## config.mk

```make
export PLATFORM = asap7
export DESIGN_NAME = mem_arbiter
export DESIGN_NICKNAME = d
export VERILOG_FILES = /design/src/rtl/mem_arbiter.sv
export SDC_FILE = /design/constraint.sdc
export NUM_CORES = 1
export LEC_CHECK = 0
export BUFFER_PORTS_ARGS = -buffer_cell BUFx2_ASAP7_75t_R
export CAP_MARGIN = 25
export CORE_MARGIN = 1.2
export CORE_UTILIZATION = 24
export CORNER = TC
export DETAILED_ROUTE_END_ITERATION = 12
export MAX_ROUTING_LAYER = M5
export PLACE_DENSITY = 0.78
export SETUP_SLACK_MARGIN = 50.0
export SLEW_MARGIN = 20
export SYNTH_ARGS = -nofsm -noshare
export SYNTH_HDL_FRONTEND = slang
export SYNTH_SLANG_ARGS = --single-unit
```

## constraint.sdc

```tcl
# times in ps, capacitances in fF
create_clock -name clk -period 200 [get_ports clk]
set_clock_uncertainty 15 [all_clocks]
set_input_delay 20 -clock clk [delete_from_list [all_inputs] [get_ports clk]]
set_output_delay 20 -clock clk [all_outputs]
set_load 10 [all_outputs]
```

## src/rtl/mem_arbiter.sv

```systemverilog
// mem_arbiter: shares one single-port 2^ADDR_W x 32 word memory between
// instruction fetch (IF, read-only) and the load/store unit (DM).
//
// Request handshake: a requester raises *_req_valid with stable fields; a
// transfer happens in the cycle where *_req_valid and *_req_ready are both
// high. The granted request drives the memory pins in that same cycle. The
// requester may drop valid before it is granted. Responses come exactly one
// cycle after the grant as a one-cycle *_rsp_valid pulse with no
// backpressure.
//
// Optional build macro: MEM_ARB_RR_EN
//   defined   -> round-robin arbitration through a 1-bit priority pointer
//   undefined -> fixed priority, DM beats IF
module mem_arbiter #(
  parameter int ADDR_W = 8
) (
  input  logic              clk,
  input  logic              rst,
  // instruction fetch port
  input  logic              if_req_valid,
  output logic              if_req_ready,
  input  logic [31:0]       if_req_addr,
  output logic              if_rsp_valid,
  output logic [31:0]       if_rsp_rdata,
  output logic              if_rsp_err,
  // load/store port
  input  logic              dm_req_valid,
  output logic              dm_req_ready,
  input  logic              dm_req_we,
  input  logic [31:0]       dm_req_addr,
  input  logic [31:0]       dm_req_wdata,
  input  logic [3:0]        dm_req_mask,
  output logic              dm_rsp_valid,
  output logic [31:0]       dm_rsp_rdata,
  output logic              dm_rsp_err,
  // memory side
  output logic              mem_request,
  output logic              mem_we_re,
  output logic [ADDR_W-1:0] mem_address,
  output logic [31:0]       mem_data_in,
  output logic [3:0]        mem_mask,
  input  logic [31:0]       mem_data_out
);

  typedef enum logic [1:0] {
    IDLE   = 2'd0,
    RSP_IF = 2'd1,
    RSP_DM = 2'd2
  } rsp_state_e;

  // Response-side state in one struct so checkers can bind to a single signal.
  typedef struct packed {
    rsp_state_e state;  // which port answers this cycle
    logic       err;    // registered out-of-range flag of the granted request
    logic       we;     // granted DM request was a store
  } rsp_dbg_t;

  rsp_dbg_t rsp_q, rsp_d;

  logic              if_err_now, dm_err_now;
  logic [ADDR_W-1:0] if_word, dm_word;
  logic              dm_win, if_win;
  logic              gnt_if, gnt_dm;
  logic              unused_addr_bits;

  // Address decode: everything above the word index must be zero.
  assign if_err_now = |if_req_addr[31:ADDR_W+2];
  assign dm_err_now = |dm_req_addr[31:ADDR_W+2];
  assign if_word    = if_req_addr[ADDR_W+1:2];
  assign dm_word    = dm_req_addr[ADDR_W+1:2];
  // Byte offset within a word has no meaning to a word memory.
  assign unused_addr_bits = ^{if_req_addr[1:0], dm_req_addr[1:0]};

`ifdef MEM_ARB_RR_EN
  // 1 = IF is the preferred requester on a tie, 0 = DM is preferred.
  logic prio_if_q, prio_if_d;

  // Round-robin pick: a lone requester always wins; on a tie the pointer decides.
  always_comb begin
    dm_win = dm_req_valid & (~if_req_valid | ~prio_if_q);
    if_win = if_req_valid & ~dm_win;
  end

  // After any transfer the other requester becomes preferred.
  always_comb begin
    prio_if_d = prio_if_q;
    if (gnt_dm) prio_if_d = 1'b1;
    else if (gnt_if) prio_if_d = 1'b0;
  end

  // Priority pointer register, DM preferred out of reset.
  always_ff @(posedge clk) begin
    if (rst) prio_if_q <= 1'b0;
    else     prio_if_q <= prio_if_d;
  end
`else
  // Fixed priority pick: DM always beats IF.
  always_comb begin
    dm_win = dm_req_valid;
    if_win = if_req_valid & ~dm_req_valid;
  end
`endif

  // Grants are independent of the response state; nothing is granted in reset.
  assign gnt_dm       = dm_win & ~rst;
  assign gnt_if       = if_win & ~rst;
  assign dm_req_ready = gnt_dm;
  assign if_req_ready = gnt_if;

  // Drive the memory pins from the granted request in the grant cycle only.
  always_comb begin
    mem_request = 1'b0;
    mem_we_re   = 1'b0;
    mem_address = '0;
    mem_data_in = '0;
    mem_mask    = '0;
    if (gnt_dm) begin
      mem_request = ~dm_err_now;
      mem_we_re   = dm_req_we;
      mem_address = dm_word;
      mem_data_in = dm_req_wdata;
      mem_mask    = dm_req_mask;
    end else if (gnt_if) begin
      mem_request = ~if_err_now;
      mem_address = if_word;
    end
  end

  // Next response state: whoever is granted now answers next cycle.
  always_comb begin
    rsp_d       = rsp_q;
    rsp_d.state = IDLE;
    rsp_d.err   = 1'b0;
    rsp_d.we    = 1'b0;
    if (gnt_dm) begin
      rsp_d.state = RSP_DM;
      rsp_d.err   = dm_err_now;
      rsp_d.we    = dm_req_we;
    end else if (gnt_if) begin
      rsp_d.state = RSP_IF;
      rsp_d.err   = if_err_now;
    end
  end

  // Response state register; reset drops any pending response.
  always_ff @(posedge clk) begin
    if (rst) begin
      rsp_q.state <= IDLE;
      rsp_q.err   <= 1'b0;
      rsp_q.we    <= 1'b0;
    end else begin
      rsp_q <= rsp_d;
    end
  end

  // Response outputs. Read data is taken combinationally from the memory in
  // the response cycle; a read launched this cycle only changes mem_data_out
  // at the next edge. Asserting rst suppresses a response already in flight.
  always_comb begin
    if_rsp_valid = 1'b0;
    if_rsp_err   = 1'b0;
    if_rsp_rdata = '0;
    dm_rsp_valid = 1'b0;
    dm_rsp_err   = 1'b0;
    dm_rsp_rdata = '0;
    if (!rst) begin
      if (rsp_q.state == RSP_IF) begin
        if_rsp_valid = 1'b1;
        if_rsp_err   = rsp_q.err;
        if_rsp_rdata = rsp_q.err ? 32'd0 : mem_data_out;
      end else if (rsp_q.state == RSP_DM) begin
        dm_rsp_valid = 1'b1;
        dm_rsp_err   = rsp_q.err;
        dm_rsp_rdata = (rsp_q.err || rsp_q.we) ? 32'd0 : mem_data_out;
      end
    end
  end

endmodule

```

==> results of run 1 <==
## metrics by stage
step,instance area [sq um],std cells
floorplan,25.2,168
global placement,45.3,475
detailed placement,45.3,475
## cells by family after synthesis
family	after synthesis	share of synthesized area [%]
AND/OR/NAND/NOR	125	72.2
AO/OA/AOI/OAI	10	7.81
flip-flops	4	7.53
buffers and inverters	29	12.5
==> results.md, run 1 <==
- Die height: 10.4 um
- Stage reached: 4_1_cts
- Initial core utilization: 24.8%
- Err: [ERROR DPL-0038] Utilization greater than 100%, impossible to legalize
- Primary FF master, synth: DFFHQNx1
- Count leader, synth: AND3x1
- Chip width: 10.4 um
- Post-synth top cells: AND3x1 (74), AND2x2 (34), BUFx2 (18)
- Post-synthesis cell count: 168
- Fraction of registers with async set/reset: 0%
- DP HPWL: 904 um
- Area leader, netlist: AND3x1
- CTS buffer count: 3
- DP Worst Slack: -47.9 ps
- IO Pins: 253
- Synth cell types: 14
- Cell Area, Synth: 15.5 sq um
- Row count: 29
- Cts hold-fix bufs: 3
- Status: aborted with a tool error
- CTS max path bufs: 2
- Top post-synthesis cells by area: AND3x1 (42%), AND2x2 (19%), BUFx2 (8.5%)
- Post-synth top area share: 41.8%
- Buffers on Ports: 248
- Syn nets: 305
- Post-CTS Setup Inserts: 12
- Yosys reg bits: 4
- Sequential area share after synthesis: 7.53%
- Clock sinks: 4
- Synth Area per Inst: 0.0923 sq um
- H-tree levels: 1
- Synth Warn #: 1
- Post-cts resize count: 549
- Root Buffer: BUFx2
- Routability Congestion: 0.632
==> run 2: changes to the inputs <==
CORE_UTILIZATION = 20   (was 24)
MAX_ROUTING_LAYER = not set   (was M5)
PLACE_DENSITY = not set   (was 0.78)
PLACE_DENSITY_LB_ADDON = 0.15   (was not set)
SETUP_SLACK_MARGIN = not set   (was 50.0)
clock period = 260 ps   (was 200 ps; I/O delays follow)
==> run 2 against run 1 <==
The flow now finishes, with violations (setup timing). Synthesized cell count unchanged. Synthesized area stayed put.
==> results.md, run 2 <==
- CP startpoint: rsp_q[3]$_SDFF_PP0_
- Placed cell areas: 35.1 sq um (-22%)
- Final worst slack: -17.4 ps
- Post-synth top cells: AND3x1 (74), AND2x2 (34), BUFx2 (18)
- Synth Area per Inst: 0.0923 sq um (unchanged)
- Max Cap Viol: 0
- Regs by FF count: rsp_q x4
- Worst Path Max Fanout: 10
- Die footprint: 125 sq um
- Finished Layout Cells: 481
- Routability Congestion: 0.539 (-15%)
- Largest register FFs: 4
- Endpoints failing setup: 63
- IO Pins: 253 (unchanged)
- Status: finished with violations
- M4 wire length: 173 um
- Layout area overhead: 192%
- Synth cell types: 14 (unchanged)
- Synth Warn #: 1 (unchanged)
- Count leader, synth: AND3x1
- Total Nets Final: 556
- Share of layout cells above drive strength 1: 75.1%
- Die height: 11.2 um (+7.4%)
- Most common cell after layout, fill and taps aside: BUFx2
- Sequential area share after synthesis: 7.53% (unchanged)
- Syn nets: 305 (unchanged)
- Fraction of registers with async set/reset: 0% (unchanged)
- CP required: 219 ps
- Max_slew headroom: 80.1%
- Routed WL: 990 um
- Remaining global-route overflow: 0
- Initial core utilization: 20.5% (-4.3 points)
- Leak: 68.2 nW
- Post-synthesis xor/xnor area fraction: 0% (unchanged)
- Root Buffer: BUFx2
- Cell Area, Synth: 15.5 sq um (unchanged)
- Top reg by flops: rsp_q
- Slew @ Worst Pin: 63.7 ps
- CTS tree: built
- Most frequent cells in the layout: BUFx2 (186), AND3x1 (68), BUFx6f (54)
- Vias per inst: 5.72
- First-pass GRT wire length: 1430 um
- Chip width: 11.2 um (+7.4%)
- Worst hold start: dm_req_valid
- Pins over their slew limit: 0
- Hold Path Class: in2reg
- PD cells: 4320 nW/um^2
- Final min period: 277 ps
- FMAX: 3.60 GHz
- Finished Cell Area: 45.3 sq um
- WL M2: 281 um
- RSZ-0062 raised after global routing: true
- Buffers on Ports: 248 (unchanged)
- Clock sinks: 4 (unchanged)
- Post-route ant nets: 0
- Final hold vios: 0
- Ant diodes: 0
- Primary FF master, synth: DFFHQNx1
- Row count: 32 (+10%)
- Post-synthesis cell count: 168 (unchanged)
- CTS buffer count: 3 (unchanged)
- DP HPWL: 782 um (-14%)
- Largest family of logic cells by synthesized area: simple AND/OR/NAND/NOR gates
- Vias in the first global route: 2949
- Worst VDD drop: 0.00113 V
- Synthesized-area fraction occupied by and/or/nand/nor cells: 72.2% (unchanged)
- Post-synth top area share: 41.8% (unchanged)
- Initial DRT Pass Iterations: 3
- CP arrival: 236 ps
- M3 routed WL: 413 um
- DRC viols: 0
- H-tree levels: 1 (unchanged)
- Placeable Area: 75.6 sq um
- Part of the cycle the worst path needs: 107%
- Area leader, netlist: AND3x1
- Pin count of the biggest net entering global routing: 50
- Failing checks: setup timing
- Starting DRC count in detailed routing: 43
- Reg clk slew, reported paths: 9 ps
- Area share of fa/ha/maj cells after synthesis: 0% (unchanged)
- Drt wl/cell: 2.06 um
- CP endpoint kind: output pin
- Compound-Gate Fraction of Synth Area: 7.81% (unchanged)
- Placed cells: 469 (-1.3%)
- Overall global routing resource usage: 8.78%
- DR vias: 2752
- Yosys reg bits: 4 (unchanged)
- Startpoint types: register
- Setup CP Type: reg2out
- Top post-synthesis cells by area: AND3x1 (42%), AND2x2 (19%), BUFx2 (8.5%)
- CTS max path bufs: 2 (unchanged)
-- run 2: cell counts after synthesis --
Identical to the previous run, type by type.
-- run 2: layout make-up --
cell class                 instances  area [sq um]
timing repair buffer             267          27.7
multi-input combinational        135          14.0
inverter                           8         0.365
fill                             407          30.3
tap                               64          1.87
clock buffer                       3         0.219
sequential                         4          1.17
-- run 2: critical path: stages (launching register included) --
cell      delay [ps]
DFFHQNx1          51
INVx1             15
AND3x2            31
AND3x4            34
BUFx6f            23
AND2x2            23
BUFx6f            22
-- run 2: logic make-up after synthesis --
logic type | count (synthesis)
AND/OR/NAND/NOR | 125
buffers and inverters | 29
flip-flops | 4
AO/OA/AOI/OAI | 10
-- run 2: power by group --
group / switching, W / total, W / internal [W]
Sequential: 0.000000614 / 0.0000198 / 0.0000192
Combinational: 0.0000896 / 0.000158 / 0.0000679
Clock: 0.00000679 / 0.0000184 / 0.0000116
Total: 0.0000971 / 0.000196 / 0.0000987
-- run 2: what timing repair did --
item | CTS | global route
endpoints found under the hold margin | 2 | 0
pin swaps | 14 | 24
endpoints found under the setup margin | 66 | 66
setup buffers | 1 | 1
cloned | 3 | 2
gates resized for setup | 224 | 32
hold buffers | 2 | 0
-- run 2: stage by stage --
stage	hold slack, ps	power (W)	TNS [ps]	util (%)	worst slack (ps)
floorplan	14.2	0.000104	-354	-	-10.5
global placement	33.2	0.000158	0	46.5	0.482
detailed placement	33.4	0.000159	0	46.5	0.257
CTS	3.26	0.000190	-602	56.0	-17.5
global route	5.59	0.000201	-1102	59.9	-24.7
finish	3.30	0.000196	-661	59.9	-17.4
-- run 2: layer usage --
| layer | global-route usage [%] | vias to the layer above | part of all wire (%) |
|---|---|---|---|
| M1 | - | 1109 | - |
| M2 | 14.3 | 1232 | 28 |
| M3 | 16.4 | 285 | 42 |
| M4 | 7.07 | 126 | 17 |
| M5 | 5.82 | 0 | 12 |
| M6 | 0 | 0 | 0 |
| M7 | 0 | - | 0 |
-- run 2: worst paths after layout --
kind | to | slack, ps | depth (start not counted)
min | rsp_q[2]$_SDFF_PP0_ | 3 | 3
max | dm_rsp_rdata[1] | -17 | 6
Note: power is estimated with default switching activity, not from simulation.
==> run 3: changes to the inputs <==
REMOVE_ABC_BUFFERS = 1   (was not set)
==> run 3 against run 2 <==
The run still ends with setup timing unresolved. Maximum frequency fell by 0.42%. Flip-flop and latch count stayed put. Global-route usage is essentially flat. Setup slack worse by 1.2 ps. Die area did not move. Design area decreased by 6.1%. Largest power group unchanged.
==> results.md, run 3 (synthesized netlist as in run 2, its figures left out) <==
- DR vias: 2819 (+2.4%)
- Worst VDD drop: 0.00110 V (-2.3%)
- Comb pwr share: 79.8% (-0.7 points)
- DP Worst Slack: 0.0831 ps (-0.174 ps)
- Ant diodes: 0 (unchanged)
- Pins over their slew limit: 0 (unchanged)
- Row count: 32 (unchanged)
- Critical Path Max Stage Delay: 51 ps (about the same)
- Setup TNS: -662 ps (-1.21 ps)
- Leak: 61.0 nW (-11%)
- Post-route ant nets: 0 (unchanged)
- Placeable Area: 75.6 sq um (unchanged)
- Worst path slowest cell: DFFHQNx1
- Hold Path Stages: 3 (unchanged)
- Reg area: 1.17 sq um (unchanged)
- FMAX: 3.59 GHz (-0.42%)
- Worst hold start: dm_req_valid
- Vias in the first global route: 2884 (-2.2%)
- Buffers on Ports: 248 (unchanged)
- Hold EP: rsp_q[2]$_SDFF_PP0_
- PD cells: 4470 nW/um^2 (+3.4%)
- Part of the cycle the worst path needs: 107% (+0.45 points)
- Initial core utilization: 20.5% (unchanged)
- Final worst slack: -18.6 ps (-1.18 ps)
- Fill cells: 375 (-7.9%)
- Cell mode on critical path: BUFx6f
- Layout area overhead: 175%
- Starting DRC count in detailed routing: 29 (-33%)
- IO Pins: 253 (unchanged)
- Placed cells: 468 (-0.21%)
- Startpoint types: register
- Hold Path Class: in2reg
- Final hold vios: 0 (unchanged)
- First-pass GRT wire length: 1430 um (+0.63%)
- Multi-input logic area: 13.1 sq um (-6.7%)
- Routability Congestion: 0.560 (+3.9%)
- Largest register FFs: 4 (unchanged)
- Drt wl/cell: 2.05 um (-0.29%)
- WL M2: 345 um (+23%)
- Clk pwr share: 9.7% (+0.3 points)
- M4 wire length: 162 um (-6.4%)
- Clock sinks: 4 (unchanged)
- Net Sw Power: 0.0000958 W (-1.2%)
- DP HPWL: 786 um (+0.60%)
- Slew @ Worst Pin: 81.5 ps (+17.8 ps)
- Chip width: 11.2 um (unchanged)
- Max_slew headroom: 74.5% (-5.6 points)
- Final min period: 279 ps (+1.18 ps)
- Most frequent cells in the layout: BUFx2 (188), AND3x1 (72), BUFx6f (64)
- Remaining global-route overflow: 0 (unchanged)
- CP required: 219 ps (about the same)
- Setup CP Type: reg2out
- H-tree levels: 1 (unchanged)
- DRC viols: 0 (unchanged)
- Max Cap Viol: 0 (unchanged)
- Worst Path Max Fanout: 8 (-2)
- CTS tree: built
- Most common cell after layout, fill and taps aside: BUFx2
- Vias per inst: 5.89 (+2.9%)
- Pint: 0.0000944 W (-4.3%)
- Regs by FF count: rsp_q x4
- Status: finished with violations
- Finished Cell Area: 42.6 sq um (-6.1%)
- Pin count of the biggest net entering global routing: 50 (unchanged)
- CP arrival: 238 ps (about the same)
- Routed WL: 983 um (-0.71%)
- Root Buffer: BUFx2
- Overall global routing resource usage: 8.82% (+0.035 points)
- Finished Layout Cells: 479 (-0.42%)
- Seq pwr share: 10.5% (+0.4 points)
- Total Nets Final: 554 (-0.36%)
- Die footprint: 125 sq um (unchanged)
- Share of layout cells above drive strength 1: 74.0% (-1.1 points)
- Reg clk slew, reported paths: 9 ps (about the same)
- Switch share: 50.4% (+0.80 points)
- Die height: 11.2 um (unchanged)
- M3 routed WL: 378 um (-8.5%)
- RSZ-0062 raised after global routing: true
- Endpoints failing setup: 63 (unchanged)
- Crit-path cells: INVx1 -> AND3x1 -> AND3x4 -> BUFx6f -> AND2x2 -> BUFx6f
- Top reg by flops: rsp_q
- CP endpoint kind: output pin
- Failing checks: setup timing
- CTS max path bufs: 2 (unchanged)
- CTS buffer count: 3 (unchanged)
- Placed cell areas: 35.0 sq um (-0.29%)
- Initial DRT Pass Iterations: 3 (unchanged)
run 3: cell count changes in the layout (fill, tap and decap cells not counted):
cell / previous run / this run
AND2x2: 18 / 26
BUFx4f: 1 / 2
BUFx2: 186 / 188
BUFx6f: 54 / 64
BUFx10: 1 / 0
BUFx12f: 21 / 9
AND3x4: 6 / 2
BUFx3: 7 / 5
AND3x1: 68 / 72
AND2x4: 16 / 8
run 3: critical path, delay by kind of cell, from the launching register on:
kind	cells	cell delay, ps
simple gates	3	89
buf+inv	3	61
flops	1	51
run 3: layout make-up:
type	instances	share of cell area, %
repair buffers	265	60.7
well taps	64	4.39
clock buffers	3	0.514
multi-input cells	135	30.8
inverters	8	0.856
flip-flops and latches	4	2.74
run 3: power by group through the flow:
| stage | combinational [W] | sequential, W | clock [W] |
|---|---|---|---|
| after global placement | 0.000138 | 0.0000202 | 0 |
| after global routing | 0.000156 | 0.0000201 | 0.0000197 |
| after CTS | 0.000151 | 0.0000200 | 0.0000187 |
| final | 0.000152 | 0.0000200 | 0.0000184 |
| after floorplan | 0.0000739 | 0.0000227 | 0 |
| after detailed placement | 0.000138 | 0.0000203 | 0 |
run 3: per-stage QoR:
stage                     power (W)  utilization [%]  hold slack, ps
final                      0.000190             56.3            3.24
after global routing       0.000196             56.3            4.17
after CTS                  0.000189             55.5            3.01
after detailed placement   0.000158             46.3            33.8
after global placement     0.000158             46.3            33.4
after floorplan           0.0000966                -            12.9
run 3: per-layer routing:
layer / GRT usage [%] / vias up / part of all wire, %
M7: 0 / - / 0
M6: 0 / 0 / 0
M5: 4.42 / 0 / 9.9
M4: 6.43 / 103 / 16
M3: 14.9 / 291 / 38
M2: 18.0 / 1320 / 35
M1: - / 1105 / -
run 3: worst max-delay path by stage:
stage	startpoint	endpoint	slack, ps
2_1_floorplan	rst	if_rsp_rdata[0]	-96
3_3_place_gp	if_req_addr[10]	mem_request	0.3
3_5_place_dp	if_req_addr[13]	mem_request	0.08
4_1_cts	rsp_q[3]$_SDFF_PP0_	dm_rsp_rdata[29]	-17
5_1_grt	rsp_q[3]$_SDFF_PP0_	dm_rsp_rdata[9]	-26
6_report	rsp_q[3]$_SDFF_PP0_	dm_rsp_rdata[14]	-19
run 3: what timing repair did:
item | CTS | global route
pin swaps | 15 | 4
cloned | 5 | 0
hold endpoints to repair | 2 | 0
hold buffers | 2 | 0
endpoints found under the setup margin | 65 | 72
setup buffers | 1 | 0
resized for setup | 216 | 10
==> run 4: changes to the inputs <==
CORE_AREA = 1.2 1.2 9.3 9.5   (was not set)
CORE_MARGIN = not set   (was 1.2)
CORE_UTILIZATION = not set   (was 20)
DIE_AREA = 0 0 10.5 10.7   (was not set)
==> run 4 against run 3 <==
The flow still finishes with violations (setup timing). Via count is 1.1% higher. Combinational power hardly changed. Sequential share of layout area hardly changed. First-iteration DRC count is 90% higher. Flip-flop and latch count stayed put. Utilization is 9.6 points higher. Design area is 0.96% higher. Non-clock buffer count stayed put. Critical path type unchanged. Largest cell class unchanged. Highest routed layer unchanged.
==> results.md, run 4 (synthesized netlist as in run 2, its figures left out) <==
- Status: finished with violations
- Failing checks: setup timing
- CP endpoint kind: output pin
- PD cells: 4430 nW/um^2 (-1.0%)
- Max_slew headroom: 79.2% (+4.7 points)
- DP HPWL: 784 um (-0.29%)
- Final hold vios: 0 (unchanged)
- CTS max path bufs: 2 (unchanged)
- Routability Congestion: 0.564 (+0.73%)
- RSZ-0062 raised after global routing: true
- Final min period: 278 ps (-0.647 ps)
- Worst VDD drop: 0.00153 V (+38%)
- Most frequent cells in the layout: BUFx2 (185), AND3x1 (65), BUFx6f (65)
- Max Cap Viol: 0 (unchanged)
- Row count: 30 (-6.3%)
- Initial DRT Pass Iterations: 3 (unchanged)
- Hold Path Stages: 3 (unchanged)
- WHS: 2.91 ps (-0.326 ps)
- Startpoint types: register
- Reg clk slew, reported paths: 10 ps (about the same)
- DR vias: 2850 (+1.1%)
- Placed cell areas: 34.8 sq um (-0.58%)
- First-pass GRT wire length: 1420 um (-1.0%)
- Fill cells: 310 (-17%)
- Leak: 61.9 nW (+1.5%)
- Root Buffer: BUFx2
- Setup CP Type: reg2out
- Most common cell after layout, fill and taps aside: BUFx2
- Vias per inst: 6.00 (+2.0%)
- CP required: 219 ps (about the same)
- Starting DRC count in detailed routing: 55 (+90%)
- Post-route ant nets: 0 (unchanged)
- Setup TNS: -766 ps (-104 ps)
- Drt wl/cell: 2.17 um (+6.0%)
- Vias in the first global route: 2870 (-0.49%)
- DRC viols: 0 (unchanged)
- Slew @ Worst Pin: 66.5 ps (-15.1 ps)
- Share of layout cells above drive strength 1: 75.7% (+1.7 points)
- Post-CTS Setup Inserts: 0 (-1)
- Worst hold start: dm_req_valid
- FMAX: 3.60 GHz (+0.23%)
- Die height: 10.7 um (-4.5%)
- Chip width: 10.5 um (-6.3%)
- Routed WL: 1030 um (+5.1%)
- Remaining global-route overflow: 0 (unchanged)
- Total Nets Final: 554 (unchanged)
- WL M2: 321 um (-7.0%)
- Initial core utilization: 23.8% (+3.3 points)
- H-tree levels: 1 (unchanged)
- Part of the cycle the worst path needs: 107% (-0.25 points)
- Finished Cell Area: 43.0 sq um (+0.96%)
- Placeable Area: 65.2 sq um (-14%)
- Hold EP: rsp_q[2]$_SDFF_PP0_
- Regs by FF count: rsp_q x4
- Final worst slack: -18.0 ps (+0.648 ps)
- Buffers on Ports: 248 (unchanged)
- DR top layer: M5
- CP arrival: 237 ps (about the same)
- Pin count of the biggest net entering global routing: 50 (unchanged)
- M4 wire length: 154 um (-4.9%)
- Top reg by flops: rsp_q
- CTS tree: built
- Worst Path Max Fanout: 11 (+3)
- Ant diodes: 0 (unchanged)
- Endpoints failing setup: 66 (+4.8%)
- Hold Path Class: in2reg
- IO Pins: 253 (unchanged)
- CTS buffer count: 3 (unchanged)
- Clock sinks: 4 (unchanged)
- Largest register FFs: 4 (unchanged)
- Layout area overhead: 177%
- Die footprint: 112 sq um (-10%)
- Overall global routing resource usage: 9.81% (+0.99 points)
- M3 routed WL: 440 um (+16%)
- Pins over their slew limit: 0 (unchanged)
## run 4: cell types whose count changed in the layout (fill, tap and decap cells not counted)
cell / previous run / this run
AND2x2: 26 / 34
BUFx2: 188 / 185
AND3x2: 1 / 0
BUFx6f: 64 / 65
AND3x1: 72 / 65
AND3x4: 2 / 10
BUFx3: 5 / 8
BUFx4f: 2 / 0
AND2x4: 8 / 0
BUFx5: 0 / 1
## run 4: area by class of cell
class | instances | area (sq um) | share of cell area [%]
Clock buffer | 3 | 0.219 | 0.509
Inverter | 8 | 0.365 | 0.848
Sequential cell | 4 | 1.17 | 2.71
Timing Repair Buffer | 265 | 25.9 | 60.3
Tap cell | 60 | 1.75 | 4.07
Multi-Input combinational cell | 135 | 13.5 | 31.5
## run 4: power by group
group	leakage, nW	internal (W)	switching [W]
registers	0.905	0.0000192	0.000000723
logic	60.8	0.0000628	0.0000887
clock network	0.205	0.0000116	0.00000710
total	61.9	0.0000936	0.0000965
## run 4: how the worst max path moves through the flow
| stage | cells after the start | startpoint | slack [ps] | end |
|---|---|---|---|---|
| 6_report | 6 | rsp_q[3]$_SDFF_PP0_ | -18 | dm_rsp_rdata[25] |
| 2_1_floorplan | 3 | rst | -96 | if_rsp_rdata[0] |
| 5_1_grt | 6 | rsp_q[3]$_SDFF_PP0_ | -26 | dm_rsp_rdata[20] |
| 3_5_place_dp | 6 | dm_req_addr[26] | -2 | mem_request |
| 4_1_cts | 6 | rsp_q[3]$_SDFF_PP0_ | -16 | dm_rsp_rdata[17] |
| 3_3_place_gp | 6 | dm_req_addr[26] | -1 | mem_request |
## run 4: critical path, cell delays in order (launching register included)
cell and delay [ps]:
DFFHQNx1 51, INVx1 16, AND3x1 30, AND3x4 33, BUFx6f 22, AND2x2 24, BUFx6f 23
## run 4: what timing repair did
item                                   CTS  global route
endpoints found under the hold margin    2             0
hold buffers                             2             0
resized for setup                      216            19
cloned                                   4             1
setup endpoints to repair               67            66
pin swaps                               20            17
## run 4: per-layer routing
metal / up-vias / GRT usage (%)
M7: - / 0
M6: 0 / 0
M5: 0 / 5.31
M4: 126 / 7.07
M3: 308 / 18.6
M2: 1311 / 17.4
M1: 1105 / -
## run 4: through the flow
stage	std cells	total power (W)	setup WS (ps)	util, %
floorplan	147	0.0000966	-95.9	-
global placement	465	0.000157	-1.33	53.4
detailed placement	465	0.000158	-2.45	53.4
CTS	474	0.000187	-16.5	62.8
global route	475	0.000196	-26.3	65.9
finish	475	0.000190	-18.0	65.9
